**src/rtl/rgb_led_arbiter_if.sv**
```systemverilog
// Bundle between LED-producing requesters and the RGB LED arbiter.
// The master side raises requests; the slave side grants and dims the LED.
interface rgb_led_arbiter_if #(
    parameter int NUM_REQ  = 3,
    parameter int PWM_BITS = 3
);
    logic [NUM_REQ-1:0]          i_req;
    logic [3*NUM_REQ-1:0]        i_color;
    logic [PWM_BITS*NUM_REQ-1:0] i_level;
    logic [NUM_REQ-1:0]          o_grant;
    logic                        o_pwm_r;
    logic                        o_pwm_g;
    logic                        o_pwm_b;
    logic                        o_busy;

    modport master (
        output i_req, i_color, i_level,
        input  o_grant, o_pwm_r, o_pwm_g, o_pwm_b, o_busy
    );

    modport slave (
        input  i_req, i_color, i_level,
        output o_grant, o_pwm_r, o_pwm_g, o_pwm_b, o_busy
    );
endinterface

```
**src/rtl/rgb_led_arbiter.sv**
```systemverilog
// Fixed-priority owner of the on-board RGB LED with minimum hold time
// and a shared free-running PWM dimmer feeding the hard LED driver.
module rgb_led_arbiter #(
    parameter int NUM_REQ  = 3,
    parameter int PWM_BITS = 3,
    parameter int MIN_HOLD = 1024
) (
    input logic               i_clk,
    input logic               i_rst,
    rgb_led_arbiter_if.slave  bus
);
    localparam int HW = $clog2(MIN_HOLD + 1);
    localparam logic [HW-1:0] HOLD_MAX = HW'(MIN_HOLD);

    typedef enum logic [1:0] {IDLE, GRANT, BLANK} state_t;

    state_t              state;
    logic [NUM_REQ-1:0]  grant;
    logic [NUM_REQ-1:0]  pick;
    logic [NUM_REQ-1:0]  lower;
    logic [HW-1:0]       hold_ctr;
    logic [PWM_BITS-1:0] pwm_ctr;
    logic [PWM_BITS-1:0] owner_level;
    logic [2:0]          owner_color;
    logic                owner_req;
    logic                any_req;
    logic                lit;
    logic                pwm_r;
    logic                pwm_g;
    logic                pwm_b;
    logic                busy;

    // Isolate the lowest set request bit; lower-index mask from one-hot grant.
    assign any_req   = |bus.i_req;
    assign pick      = bus.i_req & (~bus.i_req + NUM_REQ'(1));
    assign lower     = bus.i_req & (grant - NUM_REQ'(1));
    assign owner_req = |(bus.i_req & grant);
    assign lit       = (state == GRANT) && (pwm_ctr < owner_level);

    always_comb begin
        owner_color = '0;
        owner_level = '0;
        for (int n = 0; n < NUM_REQ; n++) begin
            if (grant[n]) begin
                owner_color = bus.i_color[3*n +: 3];
                owner_level = bus.i_level[PWM_BITS*n +: PWM_BITS];
            end
        end
    end

    always_ff @(posedge i_clk or posedge i_rst) begin
        if (i_rst) begin
            state    <= IDLE;
            grant    <= '0;
            hold_ctr <= '0;
            pwm_ctr  <= '0;
            pwm_r    <= 1'b0;
            pwm_g    <= 1'b0;
            pwm_b    <= 1'b0;
            busy     <= 1'b0;
        end else begin
            pwm_ctr <= pwm_ctr + PWM_BITS'(1);
            pwm_r   <= lit & owner_color[2];
            pwm_g   <= lit & owner_color[1];
            pwm_b   <= lit & owner_color[0];
            unique case (state)
                IDLE, BLANK: begin
                    if (any_req) begin
                        state    <= GRANT;
                        grant    <= pick;
                        hold_ctr <= '0;
                        busy     <= 1'b1;
                    end else begin
                        state <= IDLE;
                        busy  <= 1'b0;
                    end
                end
                GRANT: begin
                    // Release wins over preemption when both occur together.
                    if (!owner_req || ((|lower) && hold_ctr == HOLD_MAX)) begin
                        state <= BLANK;
                        grant <= '0;
                    end else if (hold_ctr != HOLD_MAX) begin
                        hold_ctr <= hold_ctr + HW'(1);
                    end
                end
                default: begin
                    state <= IDLE;
                    grant <= '0;
                    busy  <= 1'b0;
                end
            endcase
        end
    end

    assign bus.o_grant = grant;
    assign bus.o_pwm_r = pwm_r;
    assign bus.o_pwm_g = pwm_g;
    assign bus.o_pwm_b = pwm_b;
    assign bus.o_busy  = busy;
endmodule

```
**src/flat_wrapper.sv**
```systemverilog
// flat-port wrapper written by rule: the top's interface ports become plain ports
module rgb_led_arbiter_flat 
#(
    parameter int NUM_REQ  = 3,
    parameter int PWM_BITS = 3,
    parameter int MIN_HOLD = 1024
)
  (i_clk, i_rst, bus_i_req, bus_i_color, bus_i_level, bus_o_grant, bus_o_pwm_r, bus_o_pwm_g, bus_o_pwm_b, bus_o_busy);
  rgb_led_arbiter_if #(.NUM_REQ(NUM_REQ), .PWM_BITS(PWM_BITS)) bus_i ();
  input logic i_clk;
  input logic i_rst;
  input wire logic [$bits(bus_i.i_req)-1:0] bus_i_req;
  input wire logic [$bits(bus_i.i_color)-1:0] bus_i_color;
  input wire logic [$bits(bus_i.i_level)-1:0] bus_i_level;
  output wire logic [$bits(bus_i.o_grant)-1:0] bus_o_grant;
  output wire logic [$bits(bus_i.o_pwm_r)-1:0] bus_o_pwm_r;
  output wire logic [$bits(bus_i.o_pwm_g)-1:0] bus_o_pwm_g;
  output wire logic [$bits(bus_i.o_pwm_b)-1:0] bus_o_pwm_b;
  output wire logic [$bits(bus_i.o_busy)-1:0] bus_o_busy;
  assign bus_i.i_req = bus_i_req;
  assign bus_i.i_color = bus_i_color;
  assign bus_i.i_level = bus_i_level;
  assign bus_o_grant = bus_i.o_grant;
  assign bus_o_pwm_r = bus_i.o_pwm_r;
  assign bus_o_pwm_g = bus_i.o_pwm_g;
  assign bus_o_pwm_b = bus_i.o_pwm_b;
  assign bus_o_busy = bus_i.o_busy;
  rgb_led_arbiter #(.NUM_REQ(NUM_REQ), .PWM_BITS(PWM_BITS), .MIN_HOLD(MIN_HOLD)) u_core (.i_clk(i_clk), .i_rst(i_rst), .bus(bus_i));
endmodule
```
**config.mk**
```make
export PLATFORM = ihp-sg13g2
export DESIGN_NAME = rgb_led_arbiter_flat
export DESIGN_NICKNAME = d
export VERILOG_FILES = /design/src/rtl/rgb_led_arbiter_if.sv /design/src/rtl/rgb_led_arbiter.sv /design/src/flat_wrapper.sv
export SDC_FILE = /design/constraint.sdc
export NUM_CORES = 1
export LEC_CHECK = 0
export ABC_AREA = 1
export ABC_CLOCK_PERIOD_IN_PS = 1400
export BUFFER_PORTS_ARGS = -buffer_cell sg13g2_buf_2
export CORE_MARGIN = 25
export CORE_UTILIZATION = 55
export CTS_BUF_LIST = sg13g2_buf_16
export CTS_CLUSTER_DIAMETER = 80
export CTS_CLUSTER_SIZE = 4
export DETAILED_ROUTE_END_ITERATION = 10
export PLACE_DENSITY = 0.93
export SYNTH_ARGS = -nofsm -noshare
export SYNTH_HDL_FRONTEND = slang
export SYNTH_SLANG_ARGS = --single-unit
```
**constraint.sdc**
```tcl
create_clock -name i_clk -period 1.4 [get_ports i_clk]
set_clock_uncertainty 0.1 [all_clocks]
set_input_delay 0.28 -clock i_clk [delete_from_list [all_inputs] [get_ports i_clk]]
set_output_delay 0.28 -clock i_clk [all_outputs]
set_load 0.02 [all_outputs]
```
==> metrics.yaml, run 1 <==
status: "finished, final reports clean"
ir_drop_v: 0.00643
die_y_um: 116
cap_violations: 0
grt_pass1_vias: 1238
drt-initial-drc-count: 74
metal2Wirelength_um: 2700
synth_top_area_frac: 0.468
yosys.area.top_type: "dfrbpq_1"
dieArea_sq_mm: 0.0135
antenna_left: 0
route.detailed.drc: 0
syn_area_sq_mm: 0.00241
synth_cell_types: 25
grt_max_degree: 9
cp_slowest_cell: "dfrbpq_1"
max_stage_delay_ps: 210
hold_depth: 1
antenna_cells: 0
synth_area_per_cell_sq_um: 14.2
wire_per_inst_um: 22.2
required_ps: 1310
layout_commonest_cell: "nand2_1"
reg2reg_depth: 9
dp.final_hpwl_um: 3770
cts-root-buf: "buf_16"
ctsHoldBuffers: 0
grt_first_pass_wirelength_um: 7800
core_sq_mm: 0.00419
viasPerCell: 5.98
cts_tree: "built"
max_freq_ghz: 0.820
num_rows: 17
power_density_mw_per_mm2: 820
final_cell_mix: "nand2_1, buf_2, dfrbpq_1"
hold_violations: 0
vias: 1261
cts-resized-gates: 0
power_leakage_nw: 99.5
yosysWarnings: 1
yosys_register_bits: 23
critical_path.cell_chain: "inv_2 > o21ai_1 > nor2b_1 > nor2_2 > nand2_2 > nand2_2 > buf_2 > nand3_1 > o21ai_1"
antenna_found_initial: 0
clock-sinks: 23
period_needed_ps: 1220
wirelength_um: 4680
synth_area_leaders: "dfrbpq_1, nand2_1, nand3_1"
route.metal3.wl_um: 1730
portBuffers: 29
fin_setup_tns_ps: 0
slew_viol_final: 0
finalPower_w: 0.00240
drv_fanout: 0
netlist_instances: 169
first_pass_iters: 4
crit_arrival_ps: 1120
path_max_fanout: 8
cts_setup_buffers: 0
syn2layout_area_growth_pct: 21.5
design.final.nets: 235
io-pin-count: 30
top_layer_used: "Metal4"
hp-class: "reg2reg"
syn_nets: 192
clkTransAtPathRegs_ps: 20
dr_wl_metal4_um: 249
grt-ovfl-total: 0
cp-start-kind: "register"
clock_latency_ps: 130
grt_setup_unrepaired: "false"
taps: 0
cts_buffers: 5
seq_area_frac_synth: 0.468
period_share: 0.871
finalSetupViolations: 0
relSlewSlack: 0.919
die_w_um: 116
grt_usage: 0.0505
clk_path_buf_depth: 2
drive_above_1_share: 0.237
start_util: 0.574
worstMarginPinSlew_ps: 204
end_kind: "register"
htree_num_levels: 2
critical_path_class: "reg2reg"
place_congestion: 0.481
[power breakdown]
part / internal [W] / switching (W)
Clock: 0.000521 / 0.000187
Combinational: 0.000197 / 0.000378
Sequential: 0.00105 / 0.0000623
Total: 0.00177 / 0.000628
[metrics by stage]
step / utilization / hold WS [ps] / cells / cell area, sq um / setup slack [ps]
after floorplan: - / 157 / 169 / 2410 / 272
after global placement: 0.641 / 174 / 205 / 2690 / 132
after detailed placement: 0.641 / 181 / 205 / 2690 / 86.3
after CTS: 0.696 / 196 / 211 / 2920 / 146
after global routing: 0.697 / 204 / 211 / 2920 / 17.8
final: 0.697 / 189 / 211 / 2920 / 181
[area by class of cell]
type,count,area (sq um)
Fill cell,198,1270
Timing Repair Buffer,39,337
Clock inverter,1,5.44
Clock buffer,5,227
Inverter,24,149
Multi-Input combinational cell,119,1080
Sequential cell,23,1130
[synthesized netlist by cell type (all sizes together)]
| cell | count |
|---|---|
| and3 | 2 |
| nor4 | 1 |
| nand3 | 18 |
| buf | 3 |
| xnor2 | 2 |
| nand3b | 1 |
| dfrbpq | 23 |
| nand2 | 34 |
| nor2 | 11 |
| a21o | 1 |
| nand4 | 2 |
| o21ai | 14 |
| nor3 | 8 |
| xor2 | 1 |
| a21oi | 17 |
| nor2b | 1 |
| nand2b | 3 |
| a22oi | 3 |
| inv | 24 |
[critical path: cells and delay by family (launching register included)]
kind / cells / cell delay (ps)
AO/OA/AOI/OAI: 2 / 160
flip-flops: 1 / 210
AND/OR/NAND/NOR: 5 / 420
buffers and inverters: 2 / 200
[final timing paths]
kind | end | startpoint | slack, ps
worst max-delay path | u_core.hold_ctr[7]$_DFFE_PP0P_ | u_core.bus.o_grant[2]$_DFFE_PP0P_ | 180
worst min-delay path | u_core.pwm_ctr[0]$_DFF_PP0_ | u_core.pwm_ctr[0]$_DFF_PP0_ | 190
worst max register to register | u_core.hold_ctr[7]$_DFFE_PP0P_ | u_core.bus.o_grant[2]$_DFFE_PP0P_ | 180
worst min register to register | u_core.pwm_ctr[0]$_DFF_PP0_ | u_core.pwm_ctr[0]$_DFF_PP0_ | 190
max in group asynchronous | u_core.bus.o_busy$_DFFE_PP0N_ | i_rst | 530
min in group asynchronous | u_core.hold_ctr[2]$_DFFE_PP0P_ | i_rst | 410
[state kept, by name, summed over array words and instances (netlist names)]
name	cells
u_core.bus.o_pwm_g	1
u_core.hold_ctr	11
u_core.bus.o_busy	1
u_core.bus.o_grant	3
u_core.bus.o_pwm_r	1
u_core.pwm_ctr	3
u_core.state	2
u_core.bus.o_pwm_b	1
[routing by layer]
layer   global-route usage  vias up
Metal4             0.00204        0
Metal5                   0        -
Metal1                   -      667
Metal2               0.142      543
Metal3              0.0671       51
[kinds of logic after synthesis]
kind of cell | share of synthesized area
and+or+nand+nor | 0.293
AOI/OAI and AO/OA | 0.136
buffers and inverters | 0.0845
DFF | 0.468
xor gates and xnor gates | 0.0181
No activity file was read; power rests on OpenSTA's default activity.
==> run 2, diff against run 1 <==
PLACE_DENSITY = 0.86   (was 0.93)
==> run 2 against run 1 <==
Sequential power is essentially flat. Non-clock buffer count stayed put. Global-route usage is 0.13 points higher. Worst setup slack got worse by 52 ps. Total power rose by 0.22%. Flip-flop and latch count did not move. First-iteration DRC count increased by 58%. Count of clock-buffer cells in the layout unchanged. Largest power group unchanged.
==> metrics.yaml, run 2 (same netlist as run 1, synthesis figures left out) <==
viasPerCell: 6.11  # +2.2%
finalSetupViolations: 0  # unchanged
first_pass_iters: 4  # unchanged
drt-initial-drc-count: 117  # +58%
io-pin-count: 30  # unchanged
dp.final_hpwl_um: 3820  # +1.4%
power_leakage_nw: 99.7  # +0.16%
crit_start: "u_core.hold_ctr[1]$_DFFE_PP0P_"
grt_pass1_vias: 1274  # +2.9%
ir_drop_v: 0.0127  # +98%
antenna_cells: 0  # unchanged
cts_buffers: 5  # unchanged
status: "finished, final reports clean"
max_freq_ghz: 0.787  # -4.1%
critical_path_class: "reg2reg"
path_max_fanout: 5  # -3
crit_top_cell: "nand3_1"
hold_depth: 1  # unchanged
r2r-end: "u_core.hold_ctr[10]$_DFFE_PP0P_"
syn2layout_area_growth_pct: 21.6
r2r-start: "u_core.hold_ctr[1]$_DFFE_PP0P_"
clk_path_buf_depth: 2  # unchanged
end_kind: "register"
layout_commonest_cell: "buf_2"
crit_arrival_ps: 1190  # +70 ps
metal2Wirelength_um: 2770  # +2.6%
grt_first_pass_wirelength_um: 7820  # +0.28%
min_from: "u_core.pwm_ctr[0]$_DFF_PP0_"
largest_register_ffs: 11  # unchanged
clock_latency_ps: 130  # about the same
route.metal3.wl_um: 1680  # -2.7%
top_register: "u_core.hold_ctr"
relSlewSlack: 0.908  # -0.0109
worstMarginPinSlew_ps: 232  # +27.3 ps
taps: 0  # unchanged
dr_wl_metal4_um: 309  # +24%
grt_max_degree: 9  # unchanged
num_rows: 17  # unchanged
drive_above_1_share: 0.246  # +0.00948
die_w_um: 116  # unchanged
fin_setup_tns_ps: 0  # unchanged
top_layer_used: "Metal4"
die_y_um: 116  # unchanged
hp-class: "reg2reg"
power_density_mw_per_mm2: 820  # about the same
drv_fanout: 0  # unchanged
hold_violations: 0  # unchanged
final_cell_mix: "buf_2, nand2_1, dfrbpq_1"
core_sq_mm: 0.00419  # unchanged
start_util: 0.574  # unchanged
vias: 1289  # +2.2%
wire_per_inst_um: 22.6  # +1.8%
max_stage_delay_ps: 240  # +30 ps
cp-start-kind: "register"
grt_setup_unrepaired: "false"
portBuffers: 29  # unchanged
place_congestion: 0.486  # +0.94%
critical_path.cell_chain: "nand3_1 > nor3_1 > nand3_1 > xnor2_1 > nand3_1 > nand2_1"
period_share: 0.908  # +0.0372
ctsHoldBuffers: 0  # unchanged
required_ps: 1320  # about the same
antenna_found_initial: 0  # unchanged
cap_violations: 0  # unchanged
slew_viol_final: 0  # unchanged
clkTransAtPathRegs_ps: 20  # about the same
cp_slowest_cell: "nand3_1"
grt-ovfl-total: 0  # unchanged
dieArea_sq_mm: 0.0135  # unchanged
antenna_left: 0  # unchanged
finalPower_w: 0.00240  # +0.22%
rrSetupSlack_ps: 130  # -50 ps
wirelength_um: 4760  # +1.8%
pre_cts_ws_ps: 75.2  # -11.1 ps
period_needed_ps: 1270  # +52.0 ps
min_to: "u_core.pwm_ctr[0]$_DFF_PP0_"
clock-sinks: 23  # unchanged
reg2reg_depth: 6  # -3
design.final.nets: 235  # unchanged
cts_tree: "built"
htree_num_levels: 2  # unchanged
route.detailed.drc: 0  # unchanged
setup_slack_ps: 129  # -52.1 ps
grt_usage: 0.0518  # +0.00126
cts-root-buf: "buf_16"
## run 2: cell count changes in the layout (fill, tap and decap cells not counted)
cell	previous run	this run
buf_1	9	7
buf_2	30	32
## run 2: worst max-delay path by stage
stage / slack (ps) / endpoint
2_1_floorplan: 270 / u_core.hold_ctr[4]$_DFFE_PP0P_
3_3_place_gp: 160 / u_core.hold_ctr[7]$_DFFE_PP0P_
3_5_place_dp: 80 / u_core.hold_ctr[7]$_DFFE_PP0P_
4_1_cts: 90 / u_core.hold_ctr[7]$_DFFE_PP0P_
5_1_grt: 20 / u_core.bus.o_pwm_r$_DFF_PP0_
6_report: 130 / u_core.hold_ctr[10]$_DFFE_PP0P_
## run 2: report_power, final
part | internal (W) | switching, W
logic | 0.000200 | 0.000368
registers | 0.00105 | 0.0000660
clock network | 0.000522 | 0.000197
## run 2: repair_timing
action	4_1_cts	5_1_grt
setup buffers	0	0
setup endpoints to repair	0	1
resized for setup	0	1
## run 2: layout make-up
| type | count | area (sq um) |
|---|---|---|
| clock buffer | 5 | 227 |
| clock inverter | 1 | 5.44 |
| fill | 199 | 1270 |
| inverter | 24 | 149 |
| multi-input combinational | 119 | 1080 |
| sequential | 23 | 1130 |
| timing repair buffer | 39 | 341 |
## run 2: metal layers
metal / global-route usage / vias to the layer above
Metal1: - / 666
Metal2: 0.147 / 573
Metal3: 0.0673 / 50
Metal4: 0.00272 / 0
Metal5: 0 / -
## run 2: critical path: cells and delay by family, from the launching register on
| kind | cells | cell delay, ps |
|---|---|---|
| xor gates and xnor gates | 1 | 100 |
| DFF | 1 | 210 |
| and+or+nand+nor | 5 | 740 |
## run 2: metrics by stage
| step | instances | cell area, sq um | hold WS, ps | util |
|---|---|---|---|---|
| after floorplan | 169 | 2410 | 157 | - |
| after global placement | 205 | 2690 | 173 | 0.642 |
| after detailed placement | 205 | 2690 | 176 | 0.642 |
| after CTS | 211 | 2920 | 182 | 0.697 |
| after global routing | 211 | 2930 | 195 | 0.698 |
| final | 211 | 2930 | 177 | 0.698 |
==> run 3, diff against run 2 <==
ABC_AREA = default   (was 1)
CTS_CLUSTER_SIZE = default   (was 4)
REMOVE_ABC_BUFFERS = 1   (was default)
==> run 3 against run 2 <==
Design area is 2.1% lower. First-iteration DRC count is 34% higher. Utilization is 3.3 points higher. Worst hold slack better by 13 ps. Register-to-register slack hardly changed. Sequential power hardly changed. Synthesized cell count is 12% lower. Largest cell class unchanged.
==> metrics.yaml, run 3 <==
largest_register_ffs: 11  # unchanged
hold_violations: 0  # unchanged
max_stage_delay_ps: 240  # about the same
grt_max_degree: 9  # unchanged
required_ps: 1320  # about the same
core_sq_mm: 0.00392  # -6.6%
clkTransAtPathRegs_ps: 20  # about the same
clock_latency_ps: 130  # about the same
setup_slack_ps: 144  # +14.6 ps
crit_arrival_ps: 1170  # -20 ps
die_y_um: 116  # -0.50%
cts_setup_buffers: 0  # unchanged
wire_per_inst_um: 24.0  # +6.5%
drive_above_1_share: 0.195  # -0.0517
vias: 1150  # -11%
ys.flop_type: "dfrbpq_1"
reg2reg_depth: 6  # unchanged
io-pin-count: 30  # unchanged
layout_commonest_cell: "buf_2"
critical_path_class: "reg2reg"
fin_setup_tns_ps: 0  # unchanged
end_kind: "register"
hp-class: "reg2reg"
cp-start-kind: "register"
synthTopCellsByCount: "dfrbpq_1, nor2_1, nand2_1, a21oi_1, inv_1"
power_leakage_nw: 84.6  # -15%
period_share: 0.897  # -0.0104
r2r-start: "u_core.bus.o_grant[1]$_DFFE_PP0P_"
wirelength_um: 4570  # -4.1%
final_util: 0.731  # +0.0334
yosys.area.top_type: "dfrbpq_1"
grt_usage: 0.0486  # -0.00321
yosysWarnings: 1  # unchanged
worstMarginPinSlew_ps: 348  # +116 ps
syn_area_sq_mm: 0.00236  # -1.7%
critPathBufInv: 1  # +1
synth_most_common_cell: "dfrbpq_1"
final_cell_mix: "buf_2, dfrbpq_1, nor2_1"
period_needed_ps: 1260  # -14.6 ps
place_congestion: 0.547  # +13%
netlist_instances: 149  # -12%
htree_num_levels: 2  # unchanged
viasPerCell: 6.05  # -0.92%
cap_violations: 0  # unchanged
crit_start: "u_core.bus.o_grant[1]$_DFFE_PP0P_"
synth_cell_types: 27  # +8.0%
final_area_sq_mm: 0.00286  # -2.1%
path_max_fanout: 7  # +2
grt-ovfl-total: 0  # unchanged
grt_first_pass_wirelength_um: 7320  # -6.4%
drt-initial-drc-count: 157  # +34%
critical_path.cell_chain: "buf_1 > a21oi_1 > a221oi_1 > a221oi_1 > o21ai_1 > and2_1"
hold_depth: 1  # unchanged
min_from: "u_core.pwm_ctr[2]$_DFF_PP0_"
cts-resized-gates: 0  # unchanged
drv_fanout: 0  # unchanged
clk_path_buf_depth: 2  # unchanged
finalPower_w: 0.00222  # -7.4%
antenna_cells: 0  # unchanged
dpl_cell_area_sq_mm: 0.00263  # -2.2%
cp_slowest_cell: "dfrbpq_1"
rrSetupSlack_ps: 140  # about the same
synth_area_per_cell_sq_um: 15.9  # +11%
cts-root-buf: "buf_16"
power_density_mw_per_mm2: 776  # -5.4%
slew_viol_final: 0  # unchanged
start_util: 0.603  # +0.0297
synth_area_leaders: "dfrbpq_1, nor2_1, a21oi_1"
relSlewSlack: 0.861  # -0.0463
dieArea_sq_mm: 0.0134  # -1.0%
num_rows: 16  # -1
taps: 0  # unchanged
die_w_um: 116  # -0.50%
design.final.nets: 214  # -8.9%
max_freq_ghz: 0.796  # +1.2%
syn2layout_area_growth_pct: 21.2
portBuffers: 29  # unchanged
grt_setup_unrepaired: "false"
synth_top_area_frac: 0.477  # +0.00830
first_pass_iters: 4  # unchanged
status: "finished, final reports clean"
crit_family: "compound AO/OA/AOI/OAI gates"
crit_top_cell: "a221oi_1"
finalSetupViolations: 0  # unchanged
cts_buffers: 5  # unchanged
r2r-end: "u_core.bus.o_pwm_r$_DFF_PP0_"
grt_pass1_vias: 1103  # -13%
antenna_found_initial: 0  # unchanged
yosys_register_bits: 23  # unchanged
cts_tree: "built"
ir_drop_v: 0.0121  # -5.1%
min_to: "u_core.pwm_ctr[2]$_DFF_PP0_"
seq_area_frac_synth: 0.477  # +0.00830
clock-sinks: 23  # unchanged
route.detailed.drc: 0  # unchanged
top_register: "u_core.hold_ctr"
pre_cts_ws_ps: 67.6  # -7.66 ps
ctsHoldBuffers: 0  # unchanged
dp.final_hpwl_um: 3740  # -2.0%
antenna_left: 0  # unchanged
[run 3: cell count changes after synthesis, moves of 7 or more]
cell     change
nand2_1     -19
nand3_1     -13
inv_1        -8
nor2_1       +8
a21oi_1      -7
[run 3: layout make-up]
cell class | count | area [sq um]
clock buffers | 5 | 227
clock inverters | 1 | 5.44
fillers | 181 | 1050
inverters | 10 | 54.4
multi-input cells | 110 | 1100
flip-flops and latches | 23 | 1130
repair buffers | 41 | 352
[run 3: through the flow]
| step | instances | hold slack [ps] |
|---|---|---|
| floorplan | 143 | 160 |
| global placement | 184 | 174 |
| detailed placement | 184 | 188 |
| CTS | 190 | 196 |
| global route | 190 | 206 |
| finish | 190 | 190 |
[run 3: cells by family (layout without fill, tap and decap cells)]
| kind of cell | after synthesis | in the layout | synth area share |
|---|---|---|---|
| and+or+nand+nor | 65 | 65 | 0.243 |
| AOI/OAI and AO/OA | 33 | 33 | 0.145 |
| DFF | 23 | 23 | 0.477 |
| buffers and inverters | 16 | 57 | 0.0583 |
| xor gates and xnor gates | 10 | 10 | 0.0614 |
| muxes | 2 | 2 | 0.0154 |
[run 3: per-layer routing]
metal | share of wire | track usage | wire [um]
Metal5 | 0 | 0 | 0
Metal3 | 0.36 | 0.0626 | 1650
Metal2 | 0.60 | 0.141 | 2760
Metal4 | 0.034 | 0 | 154
[run 3: where the power goes]
| part | switching [W] | internal [W] |
|---|---|---|
| Sequential | 0.0000618 | 0.00103 |
| Clock | 0.000189 | 0.000521 |
| Combinational | 0.000238 | 0.000184 |
[run 3: worst max-delay path by stage]
stage               depth (start not counted)                               to
floorplan                                   5  u_core.hold_ctr[10]$_DFFE_PP0P_
global placement                            6  u_core.hold_ctr[10]$_DFFE_PP0P_
detailed placement                          7   u_core.hold_ctr[3]$_DFFE_PP0P_
CTS                                         6     u_core.bus.o_pwm_r$_DFF_PP0_
global route                                6   u_core.hold_ctr[3]$_DFFE_PP0P_
finish                                      6     u_core.bus.o_pwm_r$_DFF_PP0_
